### src/rtl/rr_stream_mux.sv
// rtl/rr_stream_mux.sv - N-to-1 round-robin stream mux with registered output (optional packet lock: MUX_LOCK_EN)
//
// Optional feature macro: MUX_LOCK_EN
//   defined   : in_last/out_last ports exist and a two-state lock FSM keeps
//               a packet's beats together on the output.
//   undefined : arbitration is per beat; no lock state, no last signals.

module rr_stream_mux #(
  parameter int  DATA_WIDTH = 32,
  parameter int  NUM_CH     = 4,
  localparam int SEL_W      = $clog2(NUM_CH)
) (
  input  logic                         clk,
  input  logic                         rst,
  input  logic [NUM_CH-1:0]            in_valid,
  input  logic [NUM_CH*DATA_WIDTH-1:0] in_data,
  output logic [NUM_CH-1:0]            in_ready,
  output logic                         out_valid,
  output logic [DATA_WIDTH-1:0]        out_data,
  output logic [SEL_W-1:0]             out_ch,
`ifdef MUX_LOCK_EN
  input  logic [NUM_CH-1:0]            in_last,
  output logic                         out_last,
`endif
  input  logic                         out_ready
);

  // Output register and arbiter pointer
  logic                  out_valid_q, out_valid_d;
  logic [DATA_WIDTH-1:0] out_data_q,  out_data_d;
  logic [SEL_W-1:0]      out_ch_q,    out_ch_d;
  logic [SEL_W-1:0]      rr_ptr_q,    rr_ptr_d;

  // Arbitration signals
  logic [NUM_CH-1:0]     eligible;
  logic                  grant_valid;
  logic [SEL_W-1:0]      grant_idx;
  logic [SEL_W-1:0]      cand_sel;
  int                    cand;
  logic                  load_en;
  logic                  load;
  logic [DATA_WIDTH-1:0] ch_data [NUM_CH];

`ifdef MUX_LOCK_EN
  typedef enum logic {
    S_IDLE   = 1'b0,
    S_LOCKED = 1'b1
  } lock_state_e;

  lock_state_e      state_q,    state_d;
  logic [SEL_W-1:0] lock_ch_q,  lock_ch_d;
  logic             out_last_q, out_last_d;
`endif

  // Split the flat input bus into one word per channel
  for (genvar i = 0; i < NUM_CH; i++) begin : g_split
    assign ch_data[i] = in_data[i*DATA_WIDTH +: DATA_WIDTH];
  end

  // The output stage can take a new beat when empty or draining this cycle
  assign load_en = !out_valid_q || out_ready;
  assign load    = load_en && grant_valid;

  // Channels allowed to compete: all of them, or only the locked owner mid-packet
  always_comb begin
    eligible = in_valid;
`ifdef MUX_LOCK_EN
    if (state_q == S_LOCKED) begin
      eligible            = '0;
      eligible[lock_ch_q] = in_valid[lock_ch_q];
    end
`endif
  end

  // Round-robin search starting just after the last granted channel
  always_comb begin
    grant_valid = 1'b0;
    grant_idx   = '0;
    cand        = 0;
    cand_sel    = '0;
    for (int k = 1; k <= NUM_CH; k++) begin
      cand     = (int'(rr_ptr_q) + k) % NUM_CH;
      cand_sel = SEL_W'(cand);
      if (!grant_valid && eligible[cand_sel]) begin
        grant_valid = 1'b1;
        grant_idx   = cand_sel;
      end
    end
  end

  // One-hot accept toward the granted producer, only when the beat is taken
  always_comb begin
    in_ready = '0;
    for (int i = 0; i < NUM_CH; i++) begin
      in_ready[i] = load && (grant_idx == SEL_W'(i));
    end
  end

  // Next state of the output register and pointer; data/channel hold when draining
  always_comb begin
    out_valid_d = out_valid_q;
    out_data_d  = out_data_q;
    out_ch_d    = out_ch_q;
    rr_ptr_d    = rr_ptr_q;
    if (load) begin
      out_valid_d = 1'b1;
      out_data_d  = ch_data[grant_idx];
      out_ch_d    = grant_idx;
      rr_ptr_d    = grant_idx;
    end else if (out_ready) begin
      out_valid_d = 1'b0;
    end
  end

  // Output register and pointer state; reset gives channel 0 first priority
  always_ff @(posedge clk or posedge rst) begin
    if (rst) begin
      out_valid_q <= 1'b0;
      out_data_q  <= '0;
      out_ch_q    <= '0;
      rr_ptr_q    <= SEL_W'(NUM_CH - 1);
    end else begin
      out_valid_q <= out_valid_d;
      out_data_q  <= out_data_d;
      out_ch_q    <= out_ch_d;
      rr_ptr_q    <= rr_ptr_d;
    end
  end

  assign out_valid = out_valid_q;
  assign out_data  = out_data_q;
  assign out_ch    = out_ch_q;

`ifdef MUX_LOCK_EN
  // Lock FSM next state: a non-last beat claims the output until its last beat
  always_comb begin
    state_d    = state_q;
    lock_ch_d  = lock_ch_q;
    out_last_d = out_last_q;
    if (load) begin
      out_last_d = in_last[grant_idx];
    end
    case (state_q)
      S_IDLE: begin
        if (load && !in_last[grant_idx]) begin
          state_d   = S_LOCKED;
          lock_ch_d = grant_idx;
        end
      end
      S_LOCKED: begin
        if (load && in_last[grant_idx]) begin
          state_d = S_IDLE;
        end
      end
      default: state_d = S_IDLE;
    endcase
  end

  // Lock FSM state and registered last flag
  always_ff @(posedge clk or posedge rst) begin
    if (rst) begin
      state_q    <= S_IDLE;
      lock_ch_q  <= '0;
      out_last_q <= 1'b0;
    end else begin
      state_q    <= state_d;
      lock_ch_q  <= lock_ch_d;
      out_last_q <= out_last_d;
    end
  end

  assign out_last = out_last_q;
`endif

endmodule
### config.mk
export PLATFORM = ihp-sg13g2
export DESIGN_NAME = rr_stream_mux
export DESIGN_NICKNAME = d
export VERILOG_FILES = /design/src/rtl/rr_stream_mux.sv
export SDC_FILE = /design/constraint.sdc
export NUM_CORES = 1
export LEC_CHECK = 0
export ABC_AREA = 1
export BUFFER_PORTS_ARGS = -buffer_cell sg13g2_buf_1
export CORE_UTILIZATION = 41
export CTS_BUF_LIST = sg13g2_buf_16
export CTS_CLUSTER_DIAMETER = 150
export CTS_CLUSTER_SIZE = 7
export DETAILED_ROUTE_END_ITERATION = 6
export PLACE_DENSITY_LB_ADDON = 0.25
export SKIP_CTS_REPAIR_TIMING = 1
export SYNTH_ARGS = -nofsm -noshare
export SYNTH_HDL_FRONTEND = slang
export SYNTH_SLANG_ARGS = --single-unit
### constraint.sdc
create_clock -name clk -period 2.9 [get_ports clk]
set_input_delay 0.145 -clock clk [delete_from_list [all_inputs] [get_ports clk]]
set_output_delay 0.145 -clock clk [all_outputs]
set_load 0.02 [all_outputs]
==> results.py <==
metrics = {
    "cells_and_area": {
        "diodes": 0,
        "layout-drive-gt1-share_pct": 8.130,
        "postLayoutCellArea_um2": 6891,
        "area_growth_pct": 31.78,
        "nets": 749,
    },
    "placed_design": {
        "io_buffer_count": 173,
        "hpwl_mm": 12.63,
        "pre_cts_ws_ns": 0.6208,
        "place_area_um2": 6467,
        "gp_congestion": 0.5629,
    },
    "synth": {
        "syn_area_um2": 5229,
        "yosysMostFrequentCell": "nand3_1",
        "yosysWarnings": 1,
        "synth-seq-cells": 37,
        "synth_top_area_share_pct": 34.66,
        "syn_inst": 414,
        "ys_seq_area_share_pct": 34.66,
        "yosys_most_used_dff": "dfrbpq_1",
        "syn_nets": 549,
        "synth_commonest_cells": "nand3_1 (101), nor2_1 (67), nor2b_1 (51), nand2_1 (50), dfrbpq_1 (37)",
        "ys_types": 23,
        "syn_avg_cell_area_um2": 12.63,
        "synthTopCellsByArea": "dfrbpq_1 (35%), nand3_1 (18%), nor2_1 (9.3%), nor2b_1 (8.8%), nand2_1 (6.9%)",
        "yosysTopAreaCell": "dfrbpq_1",
    },
    "route": {
        "routedWlPerCell_um": 24.00,
        "drtAntennaViolNets": 0,
        "drt_iter0_markers": 207,
        "dr.pass1.iters": 4,
        "drc": 0,
        "metal2Wirelength_mm": 8.453,
        "wl_metal4_um": 363,
        "num_vias": 3277,
        "routed.top_layer": "Metal4",
        "viasPerCell": 5.328,
        "postRouteWirelength_mm": 14.76,
        "dr_wl_metal3_mm": 5.943,
    },
    "timing": {
        "final_hold_viol_count": 0,
        "drv_slew": 0,
        "drv_fanout": 0,
        "finClkSkew_ns": 0.0007055,
        "relSlewSlack_pct": 86.42,
        "fin_setup_tns_ns": 0,
        "setup_violations": 0,
        "tightestPinTransition_ns": 0.3406,
        "rsz0062_at_grt": "false",
        "finalCritPeriodShare_pct": 78.74,
        "period_needed_ns": 2.284,
        "finalWorstSetupSlack_ns": 0.6164,
        "timing.hold.ws_ns": 0.2057,
        "max_freq_mhz": 437.9,
    },
    "clock_tree": {
        "clock_latency_ns": 0.16,
        "tritoncts": "built",
        "numCtsBuffers": 9,
        "cts-root-buf": "buf_16",
        "clk_path_buf_depth": 2,
        "clk_pin_slew_ns": 0.02,
        "htree_levels": 3,
        "clock_sinks": 37,
    },
    "worst_setup_path": {
        "critPathSlowestCell": "nand3_1",
        "cp_common_cell": "buf_1",
        "worst_ep_arrival_time_ns": 2.32,
        "cp.buffers_inverters": 5,
        "crit_chain": "buf_1, inv_4, buf_1, nand2_1, nand2_2, nand2_1, o21ai_1, nand3_1, nor2_2, buf_1, buf_1, nand2_1, nand3_1, nor2b_1, nor2b_1",
        "critPathTopFamily": "simple AND/OR/NAND/NOR gates",
        "cp_data_required_time_ns": 2.94,
        "max_stage_delay_ns": 0.33,
        "critPathCaptureType": "register",
        "cp_max_fo": 8,
        "worst_setup_path_start_kind": "register",
        "critical_path_class": "reg2reg",
    },
    "grt": {
        "grt_usage_pct": 9.242,
        "antenna_found_initial": 0,
        "grt_pass1_vias": 3431,
        "grt_pass1_wl_mm": 22.90,
        "grt-ovfl-total": 0,
        "grt_max_degree": 9,
    },
    "run_status": {
        "status": "finished, final reports clean",
    },
    "die": {
        "ios": 174,
        "rows": 29,
        "die_x_um": 147.9,
        "nWellTaps": 0,
        "die_area_um2": 21880,
        "die_h_um": 147.9,
        "start_util_pct": 42.47,
        "core_area_um2": 12310,
    },
    "run": {
        "drv_cap": 0,
    },
    "min_path": {
        "hp-class": "in2async",
    },
}
-- worst reg2reg max path: stages, from the launching register on --
cell	delay, ns
dfrbpq_1	0.22
buf_1	0.18
inv_4	0.06
buf_1	0.11
nand2_1	0.07
nand2_2	0.05
nand2_1	0.09
o21ai_1	0.08
nand3_1	0.33
nor2_2	0.29
buf_1	0.19
buf_1	0.25
nand2_1	0.10
nand3_1	0.05
nor2b_1	0.04
nor2b_1	0.05
-- logic make-up (layout without fill, tap and decap cells) --
group                  Yosys count  after routing  share of synthesized area, %
buffers and inverters           41            242                         7.946
flip-flops                      37             37                         34.66
AND/OR/NAND/NOR                306            306                         49.86
XOR/XNOR                         2              2                        0.5552
AO/OA/AOI/OAI                   28             28                         6.974
-- routing by layer --
metal | vias up | global-route usage [%]
Metal1 | 1780 | -
Metal2 | 1416 | 25.29
Metal3 | 81 | 13.14
Metal4 | 0 | 0
Metal5 | - | 0
-- sequential cells by signal, indices dropped and copies added (netlist names) --
| register | flops |
|---|---|
| rr_ptr_q | 2 |
| out_valid | 1 |
| out_data | 32 |
| out_ch | 2 |
-- metrics by stage --
step / std cells / util (%)
after floorplan: 414 / -
after global placement: 603 / 52.52
after detailed placement: 603 / 52.52
after CTS: 615 / 55.97
after global routing: 615 / 55.97
final: 615 / 55.97
-- area by class of cell --
cell class | count | area, µm²
fillers | 735 | 5421
multi-input cells | 336 | 3001
flip-flops and latches | 37 | 1813
repair buffers | 218 | 1582
clock buffers | 9 | 408.2
inverters | 12 | 70.76
clock inverters | 3 | 16.33
-- cells in the final DEF, fill, tap and decap left out --
master      n
nor2_2      3
nor2b_1    51
nand2_1    50
nor2_1     67
inv_1      14
inv_4       1
xor2_1      1
a21oi_2    19
nand2b_1   12
a21oi_1     6
o21ai_1     1
nand2_2    18
buf_16      9
buf_1     218
a21o_1      2
nor3_1      2
nand4_1     1
nand3_1   101
nand3b_1    1
xnor2_1     1
dfrbpq_1   37
-- worst paths after layout --
kind,from,to,slack [ns],cells after the start
worst max-delay path,rr_ptr_q[0],out_data[23],0.62,15
worst min-delay path,rst,out_data[8],0.21,2
worst max register to register,rr_ptr_q[0],out_data[23],0.62,15
worst min register to register,out_data[4],out_data[4],0.30,2
max in group asynchronous,rst,out_data[0],2.14,4
min in group clk,out_ready,out_valid,0.21,3
Power is left out: the tool's default activity adds up to more than one toggle a clock period on the data nets, which glitch-free logic cannot reach.
